$ cat src/rtl/image_pkg.sv
// Shared types and timing helpers for the image timing generator.
package image_pkg;

    typedef enum logic [0:0] {
        IDLE = 1'b0,
        RUN  = 1'b1
    } state_t;

    function automatic int unsigned h_total(input int unsigned sync_w, input int unsigned bp,
                                            input int unsigned act, input int unsigned fp);
        return sync_w + bp + act + fp;
    endfunction

    function automatic int unsigned v_total(input int unsigned sync_l, input int unsigned bp_l,
                                            input int unsigned act, input int unsigned fp_l);
        return sync_l + bp_l + act + fp_l;
    endfunction

    // First active position on an axis: after the sync pulse and back porch.
    function automatic int unsigned act_start(input int unsigned sync_w, input int unsigned bp);
        return sync_w + bp;
    endfunction

    // One past the last active position on an axis.
    function automatic int unsigned act_end(input int unsigned sync_w, input int unsigned bp,
                                            input int unsigned act);
        return sync_w + bp + act;
    endfunction

endpackage

$ cat src/rtl/image_timing_gen_timing_counter.sv
// Horizontal/vertical raster counter pair; counts only while en is high.
module timing_counter #(
    parameter int unsigned H_TOTAL = 688,
    parameter int unsigned V_TOTAL = 486,
    parameter int unsigned HW      = 12,
    parameter int unsigned VW      = 12
) (
    input  logic          clk,
    input  logic          arst,
    input  logic          en,
    output logic [HW-1:0] h_cnt,
    output logic [VW-1:0] v_cnt,
    output logic          line_end_c,
    output logic          v_last_c
);

    assign line_end_c = (h_cnt == HW'(H_TOTAL - 1));
    assign v_last_c   = (v_cnt == VW'(V_TOTAL - 1));

    always_ff @(posedge clk or posedge arst) begin
        if (arst) begin
            h_cnt <= '0;
            v_cnt <= '0;
        end else if (en) begin
            if (line_end_c) begin
                h_cnt <= '0;
                v_cnt <= v_last_c ? '0 : v_cnt + VW'(1);
            end else begin
                h_cnt <= h_cnt + HW'(1);
            end
        end
    end

endmodule

$ cat src/rtl/image_timing_gen.sv
// Raster video timing transmitter with valid/ready pixel intake.
// Optional test-pattern ramp generator enabled by IMAGE_TIMING_GEN_PATTERN_EN.
module image_timing_gen
    import image_pkg::*;
#(
    parameter int unsigned IW      = 640,
    parameter int unsigned IH      = 480,
    parameter int unsigned DW      = 8,
    parameter int unsigned HSYNC_W = 16,
    parameter int unsigned HBP     = 16,
    parameter int unsigned HFP     = 16,
    parameter int unsigned VSYNC_L = 2,
    parameter int unsigned VBP_L   = 2,
    parameter int unsigned VFP_L   = 2,
    parameter int unsigned IW_DW   = 12,
    parameter int unsigned IH_DW   = 12
) (
    input  logic          clk,
    input  logic          arst,
    input  logic          enable,
    input  logic [DW-1:0] pix_data,
    input  logic          pix_valid,
`ifdef IMAGE_TIMING_GEN_PATTERN_EN
    input  logic          test_mode,
`endif
    output logic          pix_ready,
    output logic          vsync,
    output logic          hsync,
    output logic          dvalid,
    output logic [DW-1:0] dout,
    output logic          frame_start,
    output logic          underflow
);

    localparam int unsigned HTOTAL  = h_total(HSYNC_W, HBP, IW, HFP);
    localparam int unsigned VTOTAL  = v_total(VSYNC_L, VBP_L, IH, VFP_L);
    localparam int unsigned H_ACT_S = act_start(HSYNC_W, HBP);
    localparam int unsigned H_ACT_E = act_end(HSYNC_W, HBP, IW);
    localparam int unsigned V_ACT_S = act_start(VSYNC_L, VBP_L);
    localparam int unsigned V_ACT_E = act_end(VSYNC_L, VBP_L, IH);

    state_t             state;
    state_t             next_state;
    logic [IW_DW-1:0]   h_cnt;
    logic [IH_DW-1:0]   v_cnt;
    logic               line_end_c;
    logic               v_last_c;
    logic               frame_end_c;
    logic               run;
    logic               vsync_c;
    logic               hsync_c;
    logic               active_c;
    logic               frame_bound_c;
    logic [DW-1:0]      pix_c;

    assign run         = (state == RUN);
    assign frame_end_c = run && line_end_c && v_last_c;

    timing_counter #(
        .H_TOTAL (HTOTAL),
        .V_TOTAL (VTOTAL),
        .HW      (IW_DW),
        .VW      (IH_DW)
    ) u_timing_counter (
        .clk        (clk),
        .arst       (arst),
        .en         (run),
        .h_cnt      (h_cnt),
        .v_cnt      (v_cnt),
        .line_end_c (line_end_c),
        .v_last_c   (v_last_c)
    );

    // Raster decode from the current counters.
    assign vsync_c  = run && (v_cnt < IH_DW'(VSYNC_L));
    assign hsync_c  = run && (h_cnt < IW_DW'(HSYNC_W));
    assign active_c = run
                   && (v_cnt >= IH_DW'(V_ACT_S)) && (v_cnt < IH_DW'(V_ACT_E))
                   && (h_cnt >= IW_DW'(H_ACT_S)) && (h_cnt < IW_DW'(H_ACT_E));

    // A new frame begins on the next clock: leaving IDLE or wrapping while still enabled.
    assign frame_bound_c = enable && (!run || frame_end_c);

    always_comb begin
        next_state = state;
        case (state)
            IDLE:    if (enable) next_state = RUN;
            RUN:     if (frame_end_c && !enable) next_state = IDLE;
            default: next_state = IDLE;
        endcase
    end

`ifdef IMAGE_TIMING_GEN_PATTERN_EN
    logic               tm_q;
    logic [DW-1:0]      frame_cnt;
    logic [IW_DW-1:0]   col_c;

    assign col_c     = h_cnt - IW_DW'(H_ACT_S);
    assign pix_ready = active_c && !tm_q;
    assign pix_c     = tm_q ? (DW'(col_c) + frame_cnt) : (pix_valid ? pix_data : '0);

    // Test mode is latched per frame; the ramp offset advances once per completed frame.
    always_ff @(posedge clk or posedge arst) begin
        if (arst) begin
            tm_q      <= 1'b0;
            frame_cnt <= '0;
        end else begin
            if (frame_bound_c) tm_q <= test_mode;
            if (frame_end_c)   frame_cnt <= frame_cnt + DW'(1);
        end
    end
`else
    assign pix_ready = active_c;
    assign pix_c     = pix_valid ? pix_data : '0;
`endif

    always_ff @(posedge clk or posedge arst) begin
        if (arst) begin
            state       <= IDLE;
            vsync       <= 1'b0;
            hsync       <= 1'b0;
            dvalid      <= 1'b0;
            dout        <= '0;
            frame_start <= 1'b0;
            underflow   <= 1'b0;
        end else begin
            state       <= next_state;
            vsync       <= vsync_c;
            hsync       <= hsync_c;
            dvalid      <= active_c;
            frame_start <= run && (h_cnt == '0) && (v_cnt == '0);
            if (!run) begin
                dout <= '0;
            end else if (active_c) begin
                dout <= pix_c;
            end
            if (pix_ready && !pix_valid) underflow <= 1'b1;
        end
    end

endmodule
$ cat config.mk
export PLATFORM = ihp-sg13g2
export DESIGN_NAME = image_timing_gen
export DESIGN_NICKNAME = d
export VERILOG_FILES = /design/src/rtl/image_pkg.sv /design/src/rtl/image_timing_gen_timing_counter.sv /design/src/rtl/image_timing_gen.sv
export SDC_FILE = /design/constraint.sdc
export NUM_CORES = 1
export LEC_CHECK = 0
export CAP_MARGIN = 0
export CORE_MARGIN = 24
export CORE_UTILIZATION = 55
export DETAILED_ROUTE_END_ITERATION = 10
export DONT_BUFFER_PORTS = 1
export GPL_ROUTABILITY_DRIVEN = 0
export PLACE_DENSITY = 0.81
export REMOVE_ABC_BUFFERS = 1
export SYNTH_ARGS = -nofsm -noshare
export SYNTH_HDL_FRONTEND = slang
export SYNTH_SLANG_ARGS = --single-unit
$ cat constraint.sdc
create_clock -name clk -period 1.2 [get_ports clk]
set_input_delay 0.06 -clock clk [delete_from_list [all_inputs] [get_ports clk]]
set_output_delay 0.06 -clock clk [all_outputs]
set_load 0.02 [all_outputs]
==> flow_metrics.tcl, run 1 <==
set metrics [dict create \
    drc 0 \
    num_vias 1522 \
    relSlewSlack 0.906 \
    power_uw 2930 \
    slowest_delay_ns 0.19 \
    netlist_area_sq_mm 0.00332 \
    setup_slack_ns -0.106 \
    syn_avg_cell_area_sq_um 19.1 \
    synth.distinct_cells 28 \
    final_layout_size_suffix_gt1_frac 0.209 \
    drv_slew 0 \
    crit_path_end_kind "flop" \
    tapCellCount 0 \
    crit_chain "or2_1 > a221oi_1 > nand4_1 > buf_2 > nor2_2 > buf_2 > buf_2 > mux2_1" \
    design_area_sq_mm 0.00402 \
    pre_cts_slack_ns -0.0796 \
    synthSimpleGateAreaFrac 0.239 \
    postLayoutCoreUtil 0.723 \
    grt_pass1_wl_mm 9.86 \
    syn_to_final_growth_pct 21.1 \
    violations "setup timing" \
    cp_num_buf_inv 3 \
    synth_mux_area_frac 0.0492 \
    peakVddDrop_v 0.00492 \
    synth_seq_cells 38 \
    skew_ns 0.00435 \
    power_density_mw_per_mm2 730 \
    max_cap_violations 0 \
    synth-seq-area-share 0.561 \
    cts_num_sinks 38 \
    synthCells 174 \
    cp-start-kind "flop" \
    cts_buffers 9 \
    dr.pass1.iters 4 \
    wl_per_cell_um 27.2 \
    required_ns 1.31 \
    dieArea_sq_mm 0.0158 \
    post-route-min-period_ns 1.31 \
    fillers 236 \
    antennaDiodeCount 0 \
    overflow 0 \
    coreArea_sq_mm 0.00555 \
    clock_latency_ns 0.22 \
    pin_count 26 \
    outcome "finished, violations left" \
    p_leak_uw 0.125 \
    cts_max_level 3 \
    antenna_left 0 \
    grt_max_degree 9 \
    synthXorXnorAreaFrac 0.0700 \
    hp-class "primary input to flop" \
    wl_mm 6.37 \
    crit_slowest_cell "dfrbpq_2" \
    clock.fmax_mhz 765 \
    portBuffers 0 \
    crit_top_cell "buf_2" \
    crit_type "flop to flop" \
    worstPathArrival_ns 1.41 \
    setup_viol 18 \
    fp-row-count 19 \
    vias_per_cell 6.50 \
    grt_pass1_vias 1539 \
    hold_violations 0 \
    finalNetCount 246 \
    critPathTopFamily "simple AND/OR/NAND/NOR gates" \
    clk_root_buffer_cell "buf_4" \
    multi_input_area_sq_mm 0.00143 \
    rsz0062_at_grt "true" \
    synth_comb_area_leader "simple AND/OR/NAND/NOR gates" \
    clk_pin_slew_ns 0.04 \
    period_share 1.09 \
    hpwl_mm 4.60 \
    start_util 0.598 \
    cts_tree "built" \
    dpl_cell_area_sq_mm 0.00352 \
    critPathMaxFanout 3 \
    grt_usage 0.0571 \
    die_h_um 126 \
    ff_latch_area_sq_mm 0.00187 \
    clk_path_buf_depth 2 \
    synth_warnings 1 \
    die_x_um 126 \
    synth_compound_area_frac 0.0558 \
    dr.first_iter.drc_count 68 \
    worst_pin_slew_ns 0.236 \
    drv_fanout 0 \
    antenna_found_initial 0 \
]
registers in the layout, indices dropped and copies added (netlist names):
signal                  flops
u_timing_counter.h_cnt     12
u_timing_counter.v_cnt     12
dout                        8
dvalid                      1
frame_start                 1
hsync                       1
run                         1
underflow                   1
vsync                       1
cell families (layout without fill, tap and decap cells):
family / count (synthesis) / count (layout)
xor+xnor: 16 / 16
mux: 9 / 9
flops: 38 / 38
compound gates: 19 / 19
simple gates: 82 / 82
buf+inv: 10 / 70
final timing paths:
kind | from | endpoint | slack (ns) | depth (start not counted)
max in group asynchronous | arst | dout[6] | 0.73 | 3
worst min register to register | u_timing_counter.v_cnt[11] | u_timing_counter.v_cnt[11] | 0.30 | 1
worst min-delay path | pix_valid | dout[0] | 0.03 | 2
worst max-delay path | u_timing_counter.h_cnt[6] | dout[5] | -0.11 | 8
worst max register to register | u_timing_counter.h_cnt[6] | dout[5] | -0.11 | 8
min in group asynchronous | arst | u_timing_counter.h_cnt[0] | 0.07 | 1
stage by stage:
stage / instances / hold slack (ns) / setup TNS [ns]
6_report: 234 / 0.0285 / -1.14
5_1_grt: 234 / 0.0167 / -2.56
4_1_cts: 231 / 0.0246 / -0.107
3_5_place_dp: 203 / 0.160 / -0.887
3_3_place_gp: 203 / 0.160 / -0.0556
2_1_floorplan: 169 / 0.157 / -1.98
power breakdown:
group          internal (uW)  switching [uW]  total (uW)
combinational            208             221         429
sequential              1890            72.6        1960
clock                    279             265         544
total                   2370             558        2930
cell usage after synthesis:
library cell	instances	area share
nor3_2	1	0.0049
inv_1	5	0.0082
mux2_1	9	0.049
nor3_1	8	0.022
xor2_1	5	0.022
nor4_1	3	0.0098
or4_1	1	0.0044
or2_1	4	0.011
a21oi_1	4	0.011
dfrbpq_1	38	0.56
and4_1	5	0.022
buf_1	3	0.0066
nand2b_1	2	0.0055
o21ai_1	12	0.033
a21o_1	2	0.0077
nand2_1	10	0.022
nor2_1	6	0.013
nand3_1	10	0.027
and2_1	23	0.063
xnor2_1	11	0.048
buf_8	1	0.0071
a221oi_1	1	0.0044
nor2_2	1	0.0033
or3_1	2	0.0077
nand4_1	4	0.013
and3_1	1	0.0038
nor4_2	1	0.0066
buf_2	1	0.0027
layer usage:
metal   global-route usage  vias up  routed length (um)  share of wire
Metal5                   0        -                   0              0
Metal4             0.00294        0                 334          0.052
Metal3              0.0767       69                2420           0.38
Metal2               0.159      693                3610           0.57
Metal1                   -      760                   -              -
layout make-up:
type,count,share of cell area
Clock buffer,9,0.0325
Sequential cell,38,0.465
Inverter,5,0.00678
Multi-Input combinational cell,126,0.357
Clock inverter,2,0.00271
Timing Repair Buffer,54,0.136
worst reg2reg max path, delay by kind of cell, from the launching register on:
kind | cells | stage delay (ns)
mux | 1 | 0.15
compound gates | 1 | 0.19
buf+inv | 3 | 0.31
flops | 1 | 0.19
simple gates | 3 | 0.35
timing repair:
item,in CTS,in global routing
hold endpoints to repair,2,0
endpoints found under the setup margin,19,26
gates resized for setup,13,24
pin swaps,8,20
setup buffers,18,9
hold buffers,2,0
cells in the final DEF, fill, tap and decap left out, types with 2 or more instances in the layout:
cell,n
a21o_1,2
a21oi_1,4
and2_1,22
and4_1,4
buf_1,31
buf_2,13
buf_4,11
buf_8,6
dfrbpq_1,34
dfrbpq_2,4
dlygate4sd3_1,2
inv_1,7
mux2_1,9
nand2_1,7
nand2_2,3
nand2b_1,2
nand3_1,10
nand4_1,4
nor2_1,3
nor2_2,4
nor3_1,5
nor3_2,4
nor4_1,2
nor4_2,2
o21ai_1,12
or2_1,4
or3_1,2
xnor2_1,11
xor2_1,5
No activity file was read; power rests on OpenSTA's default activity.
==> inputs of run 2 (changes only) <==
Settings changed: SETUP_SLACK_MARGIN set to 0.05.
==> flow_metrics.tcl, run 2 (same netlist as run 1, synthesis figures left out) <==
set metrics [dict create \
    outcome "finished, violations left" \
    violations "setup timing" \
    slowest_delay_ns 0.20 \
    clk_pin_slew_ns 0.04 \
    finalNetCount 246 \
    crit_type "flop to flop" \
    cts_buffers 9 \
    grtUsagemetal2 0.167 \
    reg_top3 "u_timing_counter.h_cnt: 12 flops, u_timing_counter.v_cnt: 12 flops, dout: 8 flops" \
    clk_root_buffer_cell "buf_4" \
    hp-class "primary input to flop" \
    dr.first_iter.drc_count 87 \
    dieArea_sq_mm 0.0158 \
    dr.pass1.iters 4 \
    die_x_um 126 \
    use_metal3 0.0792 \
    antenna_left 0 \
    power_density_mw_per_mm2 728 \
    clock.fmax_mhz 791 \
    cp-start-kind "flop" \
    power_uw 2900 \
    tapCellCount 0 \
    wl_per_cell_um 27.3 \
    peakVddDrop_v 0.00389 \
    cts_tree "built" \
    setup_slack_ns -0.0650 \
    crit_chain "or2_1 > a221oi_1 > nand4_1 > nor2_2 > buf_2 > buf_2 > mux2_1" \
    timing.hold.ws_ns 0.0343 \
    crit_slowest_cell "nand4_1" \
    p_leak_uw 0.126 \
    drv_slew 0 \
    grt_usage 0.0595 \
    critPathMaxFanout 3 \
    worst_pin_slew_ns 0.214 \
    cts_max_level 3 \
    setup_viol 20 \
    rsz0062_at_grt "true" \
    drv_fanout 0 \
    num_vias 1508 \
    cts_num_sinks 38 \
    wl_mm 6.39 \
    portBuffers 0 \
    antenna_found_initial 0 \
    grt_max_degree 9 \
    skew_ns 0.00694 \
    grt_busiest_layer "Metal2" \
    crit_path_start "u_timing_counter.h_cnt[6]" \
    post-route-min-period_ns 1.27 \
    crit_top_cell "buf_2" \
    pin_count 26 \
    vias_per_cell 6.44 \
    antennaDiodeCount 0 \
    final_common_cell "dfrbpq_1" \
    fp-row-count 19 \
    clk_path_buf_depth 2 \
    crit_path_end_kind "flop" \
    overflow 0 \
    drc 0 \
    coreArea_sq_mm 0.00555 \
    syn_to_final_growth_pct 20.1 \
    hold_path_startpoint "pix_valid" \
    fillers 243 \
    grt_pass1_vias 1599 \
    relSlewSlack 0.915 \
    required_ns 1.30 \
    final_layout_size_suffix_gt1_frac 0.205 \
    period_share 1.05 \
    hold_violations 0 \
    start_util 0.598 \
    worstPathArrival_ns 1.37 \
    mostFrequentLayoutCells "dfrbpq_1 (34), buf_1 (31), and2_1 (22)" \
    use_metal4 0.00324 \
    hpwl_mm 4.60 \
    grt_pass1_wl_mm 10.3 \
    max_cap_violations 0 \
    clock_latency_ns 0.22 \
    die_h_um 126 \
    reg2reg_from "u_timing_counter.h_cnt[6]" \
    postLayoutCoreUtil 0.718 \
]
==> run 2: cell types whose count changed in the layout (fill, tap and decap cells not counted) <==
cell / previous run / this run
nor2_2: 4 / 3
nand2_2: 3 / 2
nand2_1: 7 / 8
nor2_1: 3 / 4
buf_4: 11 / 10
buf_8: 6 / 4
nor4_2: 2 / 3
buf_2: 13 / 16
nor4_1: 2 / 1
==> run 2: cell type report <==
type / instances / area, sq um / area share
timing repair buffer: 54 / 512 / 0.128
inverter: 5 / 27.2 / 0.00683
clock buffer: 9 / 131 / 0.0328
multi-input combinational: 126 / 1440 / 0.360
clock inverter: 2 / 10.9 / 0.00273
sequential: 38 / 1870 / 0.469
==> run 2: worst paths after layout <==
check / endpoint / slack, ns / cells past startpoint
setup / recovery: dout[7] / -0.07 / 7
hold / removal: dout[1] / 0.03 / 2
setup reg to reg: dout[7] / -0.07 / 7
hold reg to reg: u_timing_counter.h_cnt[3] / 0.31 / 1
max in group asynchronous: dout[6] / 0.73 / 3
min in group asynchronous: u_timing_counter.h_cnt[0] / 0.08 / 1
==> run 2: worst max-delay path, delay by kind of cell (launching register included) <==
family                 cells  cell delay (ns)
AOI/OAI and AO/OA          1             0.18
buffers and inverters      2             0.20
DFF                        1             0.19
muxes                      1             0.16
and+or+nand+nor            3             0.41
==> run 2: repair_timing <==
item / CTS / global route
setup buffers: 21 / 7
endpoints found under the hold margin: 2 / 0
hold buffers: 2 / 0
pin swaps: 11 / 16
setup endpoints to repair: 20 / 28
resized for setup: 24 / 11
==> run 2: power breakdown <==
group | switching, uW | internal, uW
combinational | 215 | 187
clock | 265 | 279
sequential | 67.7 | 1880
==> run 2: layer usage <==
layer   part of all wire  wire length [um]
Metal2              0.59              3750
Metal4             0.048               305
Metal5                 0                 0
Metal3              0.37              2340
==> run 2: metrics by stage <==
stage	std cells	instance area (sq um)	setup WS, ns	TNS [ns]
floorplan	169	3260	-0.198	-1.98
global placement	203	3520	-0.0151	-0.0556
detailed placement	203	3520	-0.0796	-0.887
CTS	235	3950	-0.0295	-0.169
global route	234	3980	-0.191	-2.68
finish	234	3980	-0.0650	-0.908
==> inputs of run 3 (changes only) <==
Settings changed: ABC_AREA set to 1, PLACE_DENSITY 0.81 to 0.8.
==> flow_metrics.tcl, run 3 <==
set metrics [dict create \
    wl_metal3_mm 2.66 \
    synthXorXnorAreaFrac 0.0491 \
    crit_slowest_cell "dfrbpq_2" \
    finalSetupTns_ns 0 \
    crit_chain "nor3_2 > buf_2 > buf_1 > nand2_2 > nor2_2 > nor2_1 > nand2_2 > buf_8 > nand3_1 > nand2_1" \
    required_ns 1.30 \
    yosysMostFrequentCell "nand2_1" \
    hold_violations 0 \
    dieArea_sq_mm 0.0165 \
    final_common_cell "nand2_1" \
    period_share 0.985 \
    wl_mm 6.87 \
    cts_tree "built" \
    drc 0 \
    r2r_end "dout[7]" \
    die_x_um 128 \
    num_vias 1770 \
    critPathMaxFanout 8 \
    grt_pass1_wl_mm 9.97 \
    max_cap_violations 0 \
    start_util 0.586 \
    antenna_found_initial 0 \
    synth_warnings 1 \
    clk_root_buffer_cell "buf_4" \
    coreArea_sq_mm 0.00606 \
    pin_count 26 \
    wl_metal4_um 454 \
    drv_slew 0 \
    clock.fmax_mhz 846 \
    dr.first_iter.drc_count 100 \
    yosysTopAreaCell "dfrbpq_1" \
    clk_pin_slew_ns 0.04 \
    synthCells 233 \
    final_layout_size_suffix_gt1_frac 0.182 \
    synth_comb_area_leader "simple AND/OR/NAND/NOR gates" \
    synth_compound_area_frac 0.0409 \
    grt_max_degree 9 \
    hpwl_mm 4.43 \
    syn_to_final_growth_pct 20.2 \
    dpl_cell_area_sq_mm 0.00365 \
    synth-seq-area-share 0.524 \
    synth_mux_area_frac 0 \
    setup_viol 0 \
    synth_area_leaders "dfrbpq_1 (52%), nand2_1 (11%), nand3_1 (6.6%)" \
    outcome "complete, no violations" \
    overflow 0 \
    tapCellCount 0 \
    timing.hold.ws_ns 0.109 \
    synth.distinct_cells 23 \
    p_leak_uw 0.145 \
    netlist_area_sq_mm 0.00355 \
    vias_per_cell 6.08 \
    fillers 259 \
    crit_path_end_kind "flop" \
    grt_usage 0.0554 \
    grt_pass1_vias 1670 \
    synth_seq_cells 38 \
    die_h_um 128 \
    synthSimpleGateAreaFrac 0.327 \
    reg2reg_slack_ns 0.02 \
    crit_top_cell "nand2_2" \
    reg2reg_depth 10 \
    relSlewSlack 0.874 \
    worst_pin_slew_ns 0.316 \
    synthTopCellsByCount "nand2_1 (52), dfrbpq_1 (38), nand3_1 (26)" \
    skew_ns 0.00520 \
    worstPathArrival_ns 1.29 \
    clk_path_buf_depth 2 \
    portBuffers 0 \
    reg2reg_from "u_timing_counter.v_cnt[10]" \
    cp-start-kind "flop" \
    crit_type "flop to flop" \
    mostFrequentLayoutCells "nand2_1 (46), dfrbpq_1 (32), buf_1 (31)" \
    ys.flop_type "dfrbpq_1" \
    ff_latch_area_sq_mm 0.00187 \
    cts_num_sinks 38 \
    cts_buffers 9 \
    post-route-min-period_ns 1.18 \
    reg_top3 "u_timing_counter.h_cnt: 12 flops, u_timing_counter.v_cnt: 12 flops, dout: 8 flops" \
    wl_metal2_mm 3.76 \
    fp-row-count 20 \
    antenna_left 0 \
    wl_per_cell_um 23.6 \
    clock_latency_ns 0.23 \
    power_density_mw_per_mm2 527 \
    antennaDiodeCount 0 \
    cts_max_level 3 \
    finalNetCount 303 \
    rsz0062_at_grt "true" \
    hp-class "primary input to asynchronous set/reset pin" \
    syn_avg_cell_area_sq_um 15.2 \
    drv_fanout 0 \
    multi_input_area_sq_mm 0.00155 \
    synth_top_area_frac 0.524 \
    dr.pass1.iters 4 \
    slowest_delay_ns 0.20 \
    peakVddDrop_v 0.00325 \
    design_area_sq_mm 0.00427 \
]
run 3: changes by cell type after synthesis, sizes merged, moves of 3 or more:
cell and delta:
nand2 +45, and2 -22, nor2 +19, and4 -5, or2 -4, mux2 -9
inv +22, nand3 +16, nor2b +5, nand3b +3, xor2 -3
run 3: layout make-up:
class,instances,area share
clock buffers,9,0.0306
clock inverters,2,0.00255
inverters,27,0.0366
multi-input cells,165,0.363
flip-flops and latches,38,0.439
repair buffers,50,0.129
run 3: what timing repair did:
action                                  CTS  global route
gates resized for setup                  10            26
hold endpoints to repair                 10             0
endpoints found under the setup margin    7            25
pin swaps                                 2            14
setup buffers                             5            16
hold buffers                             10             0
run 3: critical path: cells and delay by family, from the launching register on:
kind                   cells  cell delay [ns]
and+or+nand+nor            7             0.56
buffers and inverters      3             0.30
DFF                        1             0.20
run 3: metrics by stage:
stage	setup slack, ns	cells	utilization	total power, uW
3_3_place_gp	0.0622	251	0.603	1680
2_1_floorplan	0.0889	230	-	1680
4_1_cts	0.0334	277	0.666	2250
5_1_grt	-0.0924	291	0.704	2310
6_report	0.0177	291	0.704	2250
3_5_place_dp	0.0353	251	0.603	1680
run 3: how the worst max path moves through the flow:
stage	startpoint	end
after floorplan	run	u_timing_counter.v_cnt[10]
after global placement	u_timing_counter.v_cnt[10]	dout[4]
after detailed placement	u_timing_counter.v_cnt[10]	dout[2]
after CTS	u_timing_counter.v_cnt[5]	pix_ready
after global routing	u_timing_counter.v_cnt[11]	dout[7]
final	u_timing_counter.v_cnt[10]	dout[7]
run 3: cells by family after synthesis:
| group | count (synthesis) |
|---|---|
| AOI/OAI and AO/OA | 16 |
| buffers and inverters | 30 |
| and+or+nand+nor | 137 |
| xor gates and xnor gates | 12 |
| DFF | 38 |
run 3: where the power goes:
part | internal, uW | switching (uW)
Combinational | 21.5 | 23.1
Sequential | 1650 | 0
Clock | 279 | 282
run 3: layer usage:
layer | track usage | share of wire | up-vias
Metal1 | - | - | 902
Metal2 | 0.146 | 0.55 | 792
Metal3 | 0.0826 | 0.39 | 76
Metal4 | 0 | 0.066 | 0
Metal5 | 0 | 0 | -
